--- config.mk ---
export PLATFORM = asap7
export DESIGN_NAME = smul_operand_sequencer
export DESIGN_NICKNAME = d
export VERILOG_FILES = /design/src/rtl/smul_operand_sequencer.sv
export SDC_FILE = /design/constraint.sdc
export NUM_CORES = 1
export LEC_CHECK = 0
export ABC_AREA = 0
export CORE_UTILIZATION = 35
export CORNER = WC
export DETAILED_ROUTE_END_ITERATION = 16
export DONT_BUFFER_PORTS = 1
export PLACE_DENSITY = 0.61
export SYNTH_ARGS = -nofsm -noshare
export SYNTH_HDL_FRONTEND = slang
export SYNTH_SLANG_ARGS = --single-unit
--- constraint.sdc ---
# times in ps, capacitances in fF
create_clock -name clock -period 710 [get_ports clock]
set_clock_uncertainty 5 [all_clocks]
set_input_delay 106.5 -clock clock [delete_from_list [all_inputs] [get_ports clock]]
set_output_delay 106.5 -clock clock [all_outputs]
set_load 5 [all_outputs]
--- src/rtl/smul_operand_sequencer.sv ---
// -----------------------------------------------------------------------------
// smul_operand_sequencer
//
// Front/back wrapper for the 16-bit sequential shift-add multiplier. Operand
// pairs are buffered in a small FIFO and presented to the multiplier one at a
// time. The multiplier restarts whenever its inputs change, so this block keeps
// mul_mlier/mul_mcand stable from one pop to the next. It ignores mul_valid for
// GUARD cycles after a new pair is driven, captures the product and returns it
// on a valid/ready result port. A pair that never completes is aborted after
// TIMEOUT cycles and returned with out_err=1.
//
// Parameters
//   N       operand width (product is 2N+1 bits)
//   DEPTH   input FIFO entries (power of 2, >= 2)
//   TIMEOUT max cycles spent waiting for mul_valid before aborting
//   GUARD   cycles mul_valid is ignored after a new, different pair is driven
//
// Ports
//   clock, reset            rising-edge clock, synchronous active-high reset
//   in_valid/in_ready       operand pair handshake (in_ready = ~full)
//   in_mlier/in_mcand       incoming operand pair
//   mul_mlier/mul_mcand     registered operands to the multiplier
//   mul_valid/mul_prod      multiplier result
//   out_valid/out_ready     result handshake
//   out_prod                captured product (0 when aborted)
//   out_mlier/out_mcand     operands that produced out_prod
//   out_err                 result was aborted by timeout
//   busy                    work in flight or queued
//   timeout_err             sticky: some pair timed out
//   chk_err                 sticky: product self-check mismatch
//
// Build option
//   SMUL_SEQ_CHECK_EN       when defined, every captured product is compared
//                           against a behavioural multiply; a mismatch sets
//                           chk_err. When undefined, chk_err is tied low.
// -----------------------------------------------------------------------------
module smul_operand_sequencer #(
  parameter int N       = 16,
  parameter int DEPTH   = 4,
  parameter int TIMEOUT = 40,
  parameter int GUARD   = 2
) (
  input  logic         clock,
  input  logic         reset,
  input  logic         in_valid,
  output logic         in_ready,
  input  logic [N-1:0] in_mlier,
  input  logic [N-1:0] in_mcand,
  output logic [N-1:0] mul_mlier,
  output logic [N-1:0] mul_mcand,
  input  logic         mul_valid,
  input  logic [2*N:0] mul_prod,
  output logic         out_valid,
  input  logic         out_ready,
  output logic [2*N:0] out_prod,
  output logic [N-1:0] out_mlier,
  output logic [N-1:0] out_mcand,
  output logic         out_err,
  output logic         busy,
  output logic         timeout_err,
  output logic         chk_err
);

  localparam int AW = $clog2(DEPTH);
  localparam int CW = $clog2(TIMEOUT + 1);
  localparam int GW = (GUARD > 0) ? $clog2(GUARD + 1) : 1;

  typedef enum logic [1:0] {
    S_IDLE,
    S_WAIT,
    S_HOLD
  } state_t;

  // ---------------------------------------------------------------------------
  // State
  // ---------------------------------------------------------------------------
  logic [2*N-1:0] mem_q [DEPTH];
  logic [2*N-1:0] mem_d [DEPTH];
  logic [AW:0]    wr_ptr_q, wr_ptr_d;
  logic [AW:0]    rd_ptr_q, rd_ptr_d;

  state_t         state_q, state_d;
  logic [N-1:0]   mul_mlier_q, mul_mlier_d;
  logic [N-1:0]   mul_mcand_q, mul_mcand_d;
  logic [GW-1:0]  guard_q, guard_d;
  logic [CW-1:0]  cnt_q, cnt_d;
  logic           last_ok_q, last_ok_d;

  logic           out_valid_q, out_valid_d;
  logic [2*N:0]   out_prod_q, out_prod_d;
  logic [N-1:0]   out_mlier_q, out_mlier_d;
  logic [N-1:0]   out_mcand_q, out_mcand_d;
  logic           out_err_q, out_err_d;
  logic           timeout_err_q, timeout_err_d;

  // ---------------------------------------------------------------------------
  // FIFO status and push side
  // ---------------------------------------------------------------------------
  logic           fifo_empty;
  logic           fifo_full;
  logic           push;
  logic           pop;
  logic [2*N-1:0] head;
  logic [N-1:0]   head_mlier;
  logic [N-1:0]   head_mcand;
  logic           head_repeat;

  // Extra pointer MSB distinguishes full from empty when the indices match.
  assign fifo_empty = (wr_ptr_q == rd_ptr_q);
  assign fifo_full  = (wr_ptr_q[AW] != rd_ptr_q[AW]) &&
                      (wr_ptr_q[AW-1:0] == rd_ptr_q[AW-1:0]);
  assign push       = in_valid && !fifo_full;

  assign head       = mem_q[rd_ptr_q[AW-1:0]];
  assign head_mlier = head[2*N-1:N];
  assign head_mcand = head[N-1:0];

  // A pair identical to the last successfully completed one leaves the
  // multiplier inputs unchanged, so its done state is already valid.
  assign head_repeat = last_ok_q && (head_mlier == out_mlier_q) &&
                       (head_mcand == out_mcand_q);

  always_comb begin
    // NOTE: every variable written here gets its default first, so no path can
    // leave it unassigned and infer a latch.
    mem_d    = mem_q;
    wr_ptr_d = wr_ptr_q;
    if (push) begin
      mem_d[wr_ptr_q[AW-1:0]] = {in_mlier, in_mcand};
      wr_ptr_d                = wr_ptr_q + (AW+1)'(1);
    end
  end

`ifdef SMUL_SEQ_CHECK_EN
  logic           chk_err_q, chk_err_d;
  logic [2*N-1:0] chk_prod;
  assign chk_prod = (2*N)'(mul_mlier_q) * (2*N)'(mul_mcand_q);
`endif

  // ---------------------------------------------------------------------------
  // Sequencing FSM
  // ---------------------------------------------------------------------------
  always_comb begin
    state_d       = state_q;
    rd_ptr_d      = rd_ptr_q;
    mul_mlier_d   = mul_mlier_q;
    mul_mcand_d   = mul_mcand_q;
    guard_d       = guard_q;
    cnt_d         = cnt_q;
    last_ok_d     = last_ok_q;
    out_valid_d   = out_valid_q;
    out_prod_d    = out_prod_q;
    out_mlier_d   = out_mlier_q;
    out_mcand_d   = out_mcand_q;
    out_err_d     = out_err_q;
    timeout_err_d = timeout_err_q;
    pop           = 1'b0;
`ifdef SMUL_SEQ_CHECK_EN
    chk_err_d     = chk_err_q;
`endif

    unique case (state_q)
      S_IDLE: begin
        pop = !fifo_empty;
      end

      S_WAIT: begin
        cnt_d = cnt_q + CW'(1);
        if (guard_q != '0) begin
          // The multiplier may still be flagging the previous pair's result.
          guard_d = guard_q - GW'(1);
        end else if (mul_valid) begin
          out_prod_d  = mul_prod;
          out_mlier_d = mul_mlier_q;
          out_mcand_d = mul_mcand_q;
          out_err_d   = 1'b0;
          out_valid_d = 1'b1;
          last_ok_d   = 1'b1;
          state_d     = S_HOLD;
`ifdef SMUL_SEQ_CHECK_EN
          if (mul_prod != {1'b0, chk_prod}) chk_err_d = 1'b1;
`endif
        end else if (cnt_q == CW'(TIMEOUT - 1)) begin
          out_prod_d    = '0;
          out_mlier_d   = mul_mlier_q;
          out_mcand_d   = mul_mcand_q;
          out_err_d     = 1'b1;
          out_valid_d   = 1'b1;
          timeout_err_d = 1'b1;
          last_ok_d     = 1'b0;
          state_d       = S_HOLD;
        end
      end

      S_HOLD: begin
        if (out_ready) begin
          out_valid_d = 1'b0;
          pop         = !fifo_empty;
          state_d     = S_IDLE;
        end
      end

      default: state_d = S_IDLE;
    endcase

    // Shared pop path for IDLE and the HOLD handshake: the only place the
    // multiplier operands ever change.
    if (pop) begin
      rd_ptr_d    = rd_ptr_q + (AW+1)'(1);
      mul_mlier_d = head_mlier;
      mul_mcand_d = head_mcand;
      guard_d     = head_repeat ? '0 : GW'(GUARD);
      cnt_d       = '0;
      state_d     = S_WAIT;
    end
  end

  // ---------------------------------------------------------------------------
  // Registers
  // ---------------------------------------------------------------------------
  // NOTE: FIFO storage is not reset; the pointers alone define which entries
  // are meaningful, so stale data is never observed.
  always_ff @(posedge clock) begin
    mem_q <= mem_d;
  end

  // NOTE: non-blocking assignments for all state so every flop samples the
  // pre-edge values regardless of statement order.
  always_ff @(posedge clock) begin
    if (reset) begin
      wr_ptr_q      <= '0;
      rd_ptr_q      <= '0;
      state_q       <= S_IDLE;
      mul_mlier_q   <= '0;
      mul_mcand_q   <= '0;
      guard_q       <= '0;
      cnt_q         <= '0;
      last_ok_q     <= 1'b0;
      out_valid_q   <= 1'b0;
      out_prod_q    <= '0;
      out_mlier_q   <= '0;
      out_mcand_q   <= '0;
      out_err_q     <= 1'b0;
      timeout_err_q <= 1'b0;
`ifdef SMUL_SEQ_CHECK_EN
      chk_err_q     <= 1'b0;
`endif
    end else begin
      wr_ptr_q      <= wr_ptr_d;
      rd_ptr_q      <= rd_ptr_d;
      state_q       <= state_d;
      mul_mlier_q   <= mul_mlier_d;
      mul_mcand_q   <= mul_mcand_d;
      guard_q       <= guard_d;
      cnt_q         <= cnt_d;
      last_ok_q     <= last_ok_d;
      out_valid_q   <= out_valid_d;
      out_prod_q    <= out_prod_d;
      out_mlier_q   <= out_mlier_d;
      out_mcand_q   <= out_mcand_d;
      out_err_q     <= out_err_d;
      timeout_err_q <= timeout_err_d;
`ifdef SMUL_SEQ_CHECK_EN
      chk_err_q     <= chk_err_d;
`endif
    end
  end

  // ---------------------------------------------------------------------------
  // Outputs
  // ---------------------------------------------------------------------------
  assign in_ready    = !fifo_full;
  assign mul_mlier   = mul_mlier_q;
  assign mul_mcand   = mul_mcand_q;
  assign out_valid   = out_valid_q;
  assign out_prod    = out_prod_q;
  assign out_mlier   = out_mlier_q;
  assign out_mcand   = out_mcand_q;
  assign out_err     = out_err_q;
  assign timeout_err = timeout_err_q;
  assign busy        = (state_q != S_IDLE) || !fifo_empty;

`ifdef SMUL_SEQ_CHECK_EN
  assign chk_err = chk_err_q;
`else
  assign chk_err = 1'b0;
`endif

endmodule

== Word-level counts from Yosys, hierarchy flattened ==
Index checks and enable logic that the tools add are counted.
Storage, ports and cells
  memories: 0
  RAM bits: 0
  word-level logic and storage cells: 100
  input port bits: 70
  memory bits (read-only): 0
  bits in latches: 0
  bits in registers: 245
  output and inout bits: 103
Cells by class
  $lt $le $gt $ge: 3
  divide/modulo/power cells: 0
  eq/ne operators: 15
  shift-type cells: 0
  multiply operators: 0
  reductions and logical operators: 22
  muxes and demuxes: 32
  bitwise gates (word level): 5
  $add $sub $neg: 4
Operators by type and width (count)
  $bwmux W128: 1
  $mux W32: 3
  $mux W33: 2
  $bmux W32 S2: 1
  $demux W32 S2: 1
  $mux W16: 4
  $eq A16 B16 Y1: 2
  $mux W2: 8
  $reduce_and A4 Y1: 4
  $reduce_bool A2 Y1: 6
  $mux W1: 9
  $ne A3 B3 Y1 const B: 3
  $add A3 B1 Y3 const B: 2
  $add A6 B1 Y6 const B: 1
  $eq A6 B6 Y1 const B: 1
  $ge A3 B3 Y1 const B: 2
  $ne A2 B2 Y1 const B: 3
  $not A2 Y3: 2
  $pmux W2 S3: 1
  $logic_and A1 B1 Y1: 5
  $ne A4 B4 Y1 const B: 1
  $pmux W1 S2: 2
  $eq A3 B3 Y1: 1
  $lt A3 B1 Y1 const B: 1
  12 further kinds: 15

== Depth between registers and ports, before layout ==
Gate-level depths: netlist of run 1.
  word-level depth: 9
  depth in mapped cells: 10
  depth with buffers taken out: 7

== Least setup slack after synthesis of run 1 ==
No wires, ideal clock.
  path type: reg-to-reg
  start: reg rd_ptr_q[0]
  end: reg guard_q[1]
  library setup time: 9.8 ps
  period minus slack after synthesis: 488.6 ps
  stages on the path, launching flop included: 9
  buffers on the path: 1
  slack: 221.4 ps
  data arrival time: 473.8 ps
  required time: 695.2 ps
  cells stage by stage: DFFHQNx1 > INVx2 > BUFx2 > OA211x2 > AO21x1 > AO22x1 > OR5x1 > OR3x1 > OA31x2
Between the ends
  cells in the longest elaborated chain, start to end: 9
  elaborated cells between the ends (all ways): 17
  those cells by class: eq/ne: 3; mux: 7; bitwise: 1; reduce/logical: 6
Ends and longest elaborated chain
  from (decl): RTL line 80  | logic [AW:0] rd_ptr_q, rd_ptr_d;
  from (signal assigned): RTL line 250  | rd_ptr_q <= rd_ptr_d;
  $not A2 Y3 (not written as such): RTL line 114  | assign head = mem_q[rd_ptr_q[AW-1:0]];
  $bmux W32 S2: RTL line 114
  $mux W32 (not written as such) (2 in series): RTL line 114
  $eq A16 B16 Y1: RTL line 120  | assign head_repeat = last_ok_q && (head_mlier == out_mlier_q) &&
  $logic_and A1 B1 Y1 (2 in series): RTL line 120
  $mux W2: RTL line 212  | guard_d = head_repeat ? '0 : GW'(GUARD);
  $mux W2: RTL line 208  | if (pop) begin
  to (signal assigned): RTL line 254  | guard_q <= guard_d;
  to (decl): RTL line 85  | logic [GW-1:0] guard_q, guard_d;
Several ways; a longest one is shown, not always the timed one. The select of a mux whose other input is x is not followed.
A chain may end at the register's enable or synchronous reset.

== Worst setup path in the final report of run 1 ==
  start: reg rd_ptr_q[1]
  end: reg guard_q[1]
Same word-level chain as after synthesis.

==> metrics.txt, run 1 <==
M3 WL post-DR=1.34 mm; Clock Sinks=245; Syn Nets=1338; Mapped Avg Cell Area=0.128 sq um; chip width=23.5 um; ys flop type=DFFHQNx1; total number of vias=9713; HP Class=in -> reg; nets=1263; Slew Limit Fails=0; reg-to-reg startpoint=rd_ptr_q[1]$_SDFFE_PP0P_; Post-DRT Antenna Nets=0; Critical Path Start=rd_ptr_q[1]$_SDFFE_PP0P_; worst path required time=816 ps; fraction of layout cells with a size suffix above 1=25.9%; Antenna diodes=0; Final setup viols=0; Synth warnings=1; Synth Register Bits=245; Setup Buffers After CTS=0; register area share after synthesis=44.0%; Total Routed Length=3.31 mm; Hold Vio Cnt, Final=0; first-pass GRT wire length=4.97 mm; Remaining DRCs=0; die area=554 sq um; H-tree Lvls=1; max-cap violations=0; Pre-antenna DRT Iters=4; DIE HEIGHT=23.5 um; GRT overflow=0; fin area=165 sq um; clock buffer depth=3; Post-Syn Instances=1268; TNS Setup=0 ps; RSZ-0062 raised after global routing=no; outcome=finished clean; Distinct cells, synth=30; largest net degree at the start of global routing=73; Slew headroom=22.7%; vias in the first global route=8548; Clk Latency, worst-skew pair=121 ps; hpwl dp=2.34 mm; Hold Slack=5.97 ps; crit path DAT=751 ps; final period utilization=90.9%; I/O pins=173; DR WL/cell=2.43 um; total leakage power=1920 nW; f_max=1550 MHz; standard-cell rows=79; Placeable Area=458 sq um; Root Driver=BUFx8; post-route M2 wirelength=1.48 mm; fin crit period=645 ps; Port-buffer cells=0; Design Power=1.37 mW; worst-margin pin slew=247 ps; Initial Utilization=35.4%; Synth async-reset ratio=0%; GPL Wtd Cong=0.552; Iteration-0 DRC Markers=226; vias per cell=7.14; TritonCTS Buffers=16; Post-Syn Area=162 sq um; DR WL M4=326 um; CTS tree=built; Max rail drop VDD=0.00342 V; final core occ=36.1%; P&R area growth vs syn=2.00%; Total GRT Usage=7.01%; Worst Path Class, Setup=reg -> reg; worst-path fanout max=57; CP Launch Type=register; Clock transition at path regs=25 ps; Hold Startpoint=reset; Cell Pwr Density=8280 nW/um^2; Cell Area, Placed=157 sq um; crit end category=register
## cells in the mapped netlist (2+ instances only)
cell / instances / area (sq um)
DFFHQNx1: 245 / 71.4
AO21x1: 164 / 14.3
INVx1: 140 / 6.12
NOR2x1: 136 / 11.9
BUFx2: 123 / 8.97
NAND2x1: 103 / 9.01
OA211x2: 97 / 11.3
AND2x2: 53 / 4.64
AO32x1: 33 / 3.85
XNOR2x2: 32 / 5.13
OAI21x1: 27 / 3.15
OR2x2: 25 / 2.19
AND3x1: 15 / 1.31
BUFx3: 11 / 0.962
BUFx6f: 11 / 1.60
AOI21x1: 10 / 1.17
OR3x1: 8 / 0.700
OA21x2: 7 / 0.714
OR4x1: 7 / 0.714
XOR2x2: 5 / 0.802
BUFx4f: 4 / 0.467
BUFx12f: 2 / 0.525
INVx2: 2 / 0.117
OR5x1: 2 / 0.233
## kinds of logic after synthesis
family | synth area share, %
AO/OA/AOI/OAI | 21.6
XOR/XNOR | 3.66
buffers and inverters | 11.6
flip-flops | 44.0
other | 0.0270
AND/OR/NAND/NOR | 19.1
## worst max-delay path, cell delays in order (launching register included)
cell	delay (ps)
DFFHQNx3	150
BUFx3	104
OR2x2	70
OAI21x1	13
AO21x1	47
XNOR2x2	59
OR5x1	70
OR3x1	51
OA31x2	38
## cell usage in the layout, fill, tap and decap left out, types with 2 or more instances in the layout
| cell type | Yosys | final |
|---|---|---|
| AND2x2 | 53 | 53 |
| AND3x1 | 15 | 15 |
| AO21x1 | 164 | 164 |
| AO32x1 | 33 | 33 |
| AOI21x1 | 10 | 10 |
| BUFx16f | 0 | 14 |
| BUFx2 | 123 | 50 |
| BUFx3 | 11 | 5 |
| BUFx4f | 4 | 3 |
| BUFx5 | 0 | 5 |
| BUFx6f | 11 | 4 |
| BUFx8 | 0 | 3 |
| DFFHQNx1 | 245 | 243 |
| INVx1 | 140 | 139 |
| INVx2 | 2 | 2 |
| INVx3 | 0 | 2 |
| NAND2x1 | 103 | 103 |
| NOR2x1 | 136 | 136 |
| OA211x2 | 97 | 97 |
| OA21x2 | 7 | 7 |
| OAI21x1 | 27 | 27 |
| OR2x2 | 25 | 25 |
| OR3x1 | 8 | 8 |
| OR4x1 | 7 | 7 |
| OR5x1 | 2 | 2 |
| XNOR2x2 | 32 | 32 |
| XOR2x2 | 5 | 5 |
## final cells by class
type                            count  area, sq um
Multi-Input combinational cell    729         72.0
Fill cell                        2117          293
Tie cell                            1       0.0437
Sequential cell                   245         71.5
Clock buffer                       26         5.80
Clock inverter                      2        0.481
Timing Repair Buffer               58         4.81
Inverter                          142         6.27
Tap cell                          158         4.61
## sequential cells by signal, indices dropped and copies added, names as in the netlist
name and cells:
mul_mlier 16, out_valid 1, mul_mcand 16, wr_ptr_q 3, out_prod 33, out_err 1, rd_ptr_q 3, last_ok_q 1
timeout_err 1, cnt_q 6, out_mlier 16, guard_q 2, out_mcand 16, state_q 2, mem_q 128
## power by group
part / leakage [nW] / internal (mW) / switching, mW / total [mW]
combinational: 1090 / 0.249 / 0.283 / 0.533
clock: 125 / 0.131 / 0.112 / 0.243
sequential: 707 / 0.511 / 0.0817 / 0.594
## metrics by stage
stage | cells | setup WS (ps)
3_5_place_dp | 1298 | 78.0
6_report | 1361 | 64.6
3_3_place_gp | 1298 | 84.8
5_1_grt | 1361 | 46.1
4_1_cts | 1361 | 68.7
2_1_floorplan | 1268 | 221
## repair_timing
item	CTS	global route
gates resized for setup	0	0
hold buffers	35	0
endpoints found under the hold margin	130	0
## worst paths after layout
kind	slack [ps]	cells past startpoint	endpoint
worst max register to register	65	8	guard_q[1]$_SDFFE_PP0P_
worst min-delay path	6	2	guard_q[1]$_SDFFE_PP0P_
worst max-delay path	65	8	guard_q[1]$_SDFFE_PP0P_
worst min register to register	82	1	out_err$_SDFFE_PP0P_
## routing by layer
layer	up-vias	global-route usage, %	part of all wire [%]
M1	3920	-	-
M2	5161	17.9	45
M3	495	11.9	41
M4	137	2.57	9.8
M5	0	2.34	4.9
M6	0	0	0
M7	-	0	0
No activity file was read; power rests on OpenSTA's default activity.
==> run 2, diff against run 1 <==
ABC_AREA = 1   (was 0)
==> run 2 against run 1 <==
  * Critical path depth grew 2
  * Flip-flop and latch count unchanged
  * Routed wire length increased by 27%
  * Via count is 28% higher
  * Total power is 11% higher
  * Sequential share of layout area down 6.2 points
  * Critical path type unchanged
  * Largest cell class unchanged
  * Largest power group is now combinational cells
==> metrics.txt, run 2 <==
TNS Setup=0 ps (unchanged); Remaining DRCs=0 (unchanged); GPL Wtd Cong=0.566 (+2.6%); clock buffer depth=3 (unchanged); Post-Syn Area=188 sq um (+16%); Syn Nets=1672 (+25%); total leakage power=2220 nW (+16%); I/O pins=173 (unchanged); HP Class=in -> reg; fin crit period=574 ps (-71.0 ps); gr busiest metal=M2; M4 Use GR=2.70% (+0.13 points); worst-path fanout max=40 (-30%); Antenna diodes=0 (unchanged); Total GRT Usage=7.82% (+0.81 points); Clock Sinks=245 (unchanged); Worst Path Class, Setup=reg -> reg; hpwl dp=2.98 mm (+27%); crit-path cells=INVx4, BUFx6f, AOI21x1, OAI21x1, NAND2x1, NAND2x1, NOR2x1, NAND2x1, NOR3x1, AOI21x1; Port-buffer cells=0 (unchanged); register area share after synthesis=38.0% (-6.0 points); vias in the first global route=10594 (+24%); Layout Cells excl Fill=1736 (+28%); Clk Latency, worst-skew pair=123 ps (+2 ps); RSZ-0062 raised after global routing=no; crit path buf inv count=2 (+1); Cell Pwr Density=7860 nW/um^2 (-5.0%); Post-Syn Instances=1602 (+26%); vias per cell=7.18 (+0.68%); CTS tree=built; cell repeated most along the worst path=NAND2x1; Mapped Avg Cell Area=0.117 sq um (-8.3%); grt M2 use=20.9% (+2.9 points); first-pass GRT wire length=6.28 mm (+26%); standard-cell rows=85 (+7.6%); CP Launch Type=register; TritonCTS Buffers=16 (unchanged); total number of vias=12473 (+28%); Synth async-reset ratio=0% (unchanged); P&R area growth vs syn=2.76%; Slew headroom=20.6% (-2.2 points); H-tree Lvls=1 (unchanged); Final setup viols=0 (unchanged); Post-synth top cells=INVx1, DFFHQNx1, NOR2x1, AO21x1, NAND2x1; final period utilization=80.9% (-10 points); f_max=1740 MHz (+12%); worst-margin pin slew=254 ps (+6.91 ps); worst slack, placed=143 ps (+64.9 ps); ys flop type=DFFHQNx1; Root Driver=BUFx8; count leader, synth=INVx1; Synth area leader=DFFHQNx1; worst path required time=801 ps (-15 ps); largest net degree at the start of global routing=72 (-1.4%); chip width=25.2 um (+7.0%); area share of the largest cell type after synthesis=38.0% (-6.0 points); die area=633 sq um (+14%); DIE HEIGHT=25.2 um (+7.0%); Max rail drop VDD=0.00260 V (-24%); crit path DAT=665 ps (-86 ps); Pre-antenna DRT Iters=4 (unchanged); crit end category=register; outcome=finished clean; Max stage delay on crit path=122 ps (-28 ps); max-cap violations=0 (unchanged); CP top delay family=buffers and inverters; Design Power=1.52 mW (+11%); Biggest register=mem_q; Initial Utilization=35.4% (about the same); Synth warnings=1 (unchanged); Total Routed Length=4.21 mm (+27%); top cells by area, synth=DFFHQNx1, NOR2x1, AO21x1; fraction of layout cells with a size suffix above 1=18.7% (-7.1 points); Slew Limit Fails=0 (unchanged); Placeable Area=530 sq um (+16%); nets=1626 (+29%); final setup margin=136 ps (+71.0 ps); Synth Register Bits=245 (unchanged); slowest cell on the critical path=DFFHQNx3; GRT overflow=0 (unchanged); commonest non-fill, non-tap cells in the layout=INVx1, DFFHQNx1, NOR2x1; Distinct cells, synth=30 (unchanged); max reg flops=128 (unchanged); Clock transition at path regs=26 ps (about the same); commonest non-fill, non-tap cell in the layout=INVx1; DR WL/cell=2.42 um (-0.34%); GR Layer Usage M3=13.2% (+1.3 points); DP Cell Count=1667 (+28%); Post-DRT Antenna Nets=0 (unchanged); Iteration-0 DRC Markers=212 (-6.2%); Hold Vio Cnt, Final=0 (unchanged)
run 2: cell types whose count changed after synthesis, sizes merged, moves of 45 or more:
cell	change
AOI21	+45
INV	+117
OA211	-68
OA21	+101
AND3	+46
NOR2	+67
OAI21	+68
NAND2	+55
run 2: repair_timing:
item / 4_1_cts / 5_1_grt
hold endpoints to repair: 90 / 4
setup endpoints to repair: 0 / 0
gates resized for setup: 0 / 0
hold buffers: 37 / 4
setup buffers: 0 / 0
run 2: per-stage QoR:
step	util, %	hold WS [ps]	cell area, sq um
after floorplan	-	72.1	188
final	36.4	3.44	193
after CTS	36.3	0.258	193
after global routing	36.4	-2.32	193
after detailed placement	34.6	75.0	184
after global placement	34.6	74.2	184
run 2: kinds of logic (layout without fill, tap and decap cells):
family,after synthesis,count (layout),share of synthesized area [%]
DFF,245,245,38.0
xor gates and xnor gates,8,8,0.683
AOI/OAI and AO/OA,446,446,24.4
buffers and inverters,387,351,12.2
other,1,1,0.0233
and+or+nand+nor,515,515,24.6
run 2: routing by layer:
layer	routed length, um	share of wire (%)
M2	1940	46
M3	1700	40
M4	436	10
M5	129	3.1
M6	0	0
M7	0	0
run 2: final timing paths:
| kind | end | slack [ps] | depth (start not counted) | from |
|---|---|---|---|---|
| max | guard_q[1]$_SDFFE_PP0P_ | 136 | 10 | rd_ptr_q[1]$_SDFFE_PP0P_ |
| min reg2reg | cnt_q[1]$_SDFFE_PP0P_ | 75 | 1 | cnt_q[1]$_SDFFE_PP0P_ |
| min | mem_q[90]$_DFFE_PP_ | 3 | 2 | in_mlier[10] |
| max reg2reg | guard_q[1]$_SDFFE_PP0P_ | 136 | 10 | rd_ptr_q[1]$_SDFFE_PP0P_ |
run 2: power breakdown:
group	switching (mW)	leakage [nW]	total (mW)	internal, mW
sequential	0.0588	703	0.549	0.489
clock	0.119	137	0.260	0.141
combinational	0.432	1380	0.708	0.275
total	0.610	2220	1.52	0.905
run 2: final cells by class:
cell class	instances	area, sq um
Multi-Input combinational cell	969	93.4
Clock inverter	4	0.467
Timing Repair Buffer	64	5.10
Fill cell	2517	337
Tie cell	1	0.0437
Inverter	259	11.5
Tap cell	170	4.96
Clock buffer	24	6.05
Sequential cell	245	71.5
run 2: worst register-to-register path, stage delays in order (launching register included):
cell	delay [ps]
DFFHQNx3	122
INVx4	94
BUFx6f	107
AOI21x1	45
OAI21x1	25
NAND2x1	19
NAND2x1	26
NOR2x1	28
NAND2x1	31
NOR3x1	27
AOI21x1	21
==> run 3, diff against run 2 <==
clock period = 530 ps   (was 710 ps; I/O delays follow)
==> run 3 against run 2 <==
  * Sequential share of layout area fell by 1.9 points
  * Die area stayed put
  * Combinational power is 40% higher
  * Maximum frequency up 9.8%
  * Sequential power up 34%
  * Via count up 2.0%
  * Core utilization grew 2.0 points
  * Register-to-register slack got worse by 130 ps
==> metrics.txt, run 3 (same netlist as run 2, synthesis figures left out) <==
Cell Pwr Density=10300 nW/um^2 (+31%); first-pass GRT wire length=6.28 mm (about the same); fin crit period=523 ps (-51.4 ps); slowest cell on the critical path=DFFHQNx3; GPL Wtd Cong=0.571 (+0.76%); vias per cell=6.88 (-4.3%); Max stage delay on crit path=126 ps (+4 ps); vias in the first global route=11044 (+4.2%); Remaining DRCs=0 (unchanged); Final setup viols=0 (unchanged); Hold Vio Cnt, Final=0 (unchanged); Hold Startpoint=mul_valid; Antenna diodes=0 (unchanged); Max rail drop VDD=0.00249 V (-4.0%); Placeable Area=530 sq um (unchanged); final period utilization=98.7% (+18 points); area of the multi-input gates=93.4 sq um (about the same); FF/Latch Area=71.5 sq um (unchanged); DR WL/cell=2.24 um (-7.7%); worst path required time=637 ps (-165 ps); Initial Utilization=35.4% (unchanged); reg-to-reg startpoint=rd_ptr_q[1]$_SDFFE_PP0P_; commonest non-fill, non-tap cell in the layout=INVx1; Clock Sinks=245 (unchanged); Port-buffer cells=0 (unchanged); standard-cell rows=85 (unchanged); Biggest register=mem_q; total number of vias=12723 (+2.0%); Design Power=2.10 mW (+38%); Clk Latency, worst-skew pair=127 ps (+4 ps); HP Class=in -> reg; final setup margin=6.97 ps (-129 ps); Iteration-0 DRC Markers=265 (+25%); chip width=25.2 um (unchanged); worst slack, placed=12.0 ps (-131 ps); worst-path fanout max=36 (-10%); Clock transition at path regs=24 ps (-2 ps); TritonCTS Buffers=16 (unchanged); crit-path cells=XOR2x2, NOR2x1, AO21x2, INVx2, AND3x1, BUFx10, NOR2x1, AO21x1, BUFx2; I/O pins=173 (unchanged); clock buffer depth=3 (unchanged); combinational share of power=47.4% (+0.7 points); final core occ=38.4% (+2.0 points); Flop pwr share=35.2% (-1.0 points); f_max=1910 MHz (+9.8%); fill cell count=2525 (+0.32%); Clock Power Share=17.5% (+0.3 points); nets=1740 (+7.0%); max-cap violations=0 (unchanged); Pre-antenna DRT Iters=4 (unchanged); P&R area growth vs syn=8.40%; Slew Limit Fails=0 (unchanged); RSZ-0062 raised after global routing=yes; crit end category=register; cell repeated most along the worst path=NOR2x1; NetSw=837 uW (+37%); worst-margin pin slew=207 ps (-47.2 ps); hpwl dp=3.09 mm (+3.6%); CTS tree=built; Slew headroom=35.3% (+15 points); GRT overflow=0 (unchanged); Total Routed Length=4.14 mm (-1.6%); fraction of layout cells with a size suffix above 1=24.3% (+5.6 points); Total GRT Usage=7.66% (-0.16 points); crit path DAT=630 ps (-36 ps); largest net degree at the start of global routing=57 (-21%); total leakage power=2400 nW (+7.8%); H-tree Lvls=1 (unchanged); die area=633 sq um (unchanged); Int Pwr=1.26 mW (+39%); max reg flops=128 (unchanged); outcome=finished clean; Post-DRT Antenna Nets=0 (unchanged); Root Driver=BUFx8; CP Launch Type=register; Net Sw Frac=39.9% (-0.29 points); Critical Path Start=rd_ptr_q[1]$_SDFFE_PP0P_; Worst Path Class, Setup=reg -> reg; commonest non-fill, non-tap cells in the layout=INVx1, DFFHQNx1, NOR2x1; DIE HEIGHT=25.2 um (unchanged)
[run 3: timing repair]
item	CTS	global route
hold endpoints to repair	168	4
setup endpoints to repair	2	30
setup buffers	4	0
gates cloned	0	0
resized for setup	1	11
hold buffers	131	2
[run 3: stage by stage]
| step | instances | area, sq um | TNS, ps | hold slack (ps) |
|---|---|---|---|---|
| after global routing | 1850 | 204 | -9.13 | 0.432 |
| after floorplan | 1602 | 188 | 0 | 72.1 |
| after global placement | 1685 | 186 | 0 | 68.0 |
| after detailed placement | 1685 | 186 | 0 | 68.1 |
| final | 1850 | 204 | 0 | 5.22 |
| after CTS | 1848 | 203 | 0 | 0.138 |
[run 3: per-layer routing]
metal	track usage [%]	up-vias	wire length [um]
M7	0	-	0
M6	0	0	0
M5	1.78	0	136
M4	1.98	112	353
M3	12.5	641	1640
M2	21.5	6821	2010
M1	-	5149	-
[run 3: worst max-delay path, delay by kind of cell, from the launching register on]
family	cells	cell delay, ps
AND/OR/NAND/NOR	3	104
flip-flops	1	126
buffers and inverters	3	103
AO/OA/AOI/OAI	2	92
XOR/XNOR	1	64
[run 3: worst paths after layout]
path,end,slack (ps),cells after the start
worst min-delay path,out_prod[11]$_SDFFE_PP0P_,5,3
worst max register to register,mem_q[106]$_DFFE_PP_,7,9
worst max-delay path,mem_q[106]$_DFFE_PP_,7,9
worst min register to register,cnt_q[1]$_SDFFE_PP0P_,76,1
[run 3: final cells by class]
cell class	count	area share [%]
tap	170	2.43
multi-input combinational	969	45.9
sequential	245	35.1
tie	1	0.0215
timing repair buffer	178	7.10
clock inverter	5	0.709
clock buffer	23	3.09
inverter	259	5.65
[run 3: power groups by stage]
stage          clock network (mW)  logic (mW)  registers [mW]
6_report                    0.366       0.993           0.738
5_1_grt                     0.384        1.04           0.744
4_1_cts                     0.371       0.992           0.738
3_5_place_dp                    0       0.955           0.753
3_3_place_gp                    0       0.949           0.754
2_1_floorplan                   0       0.888           0.737
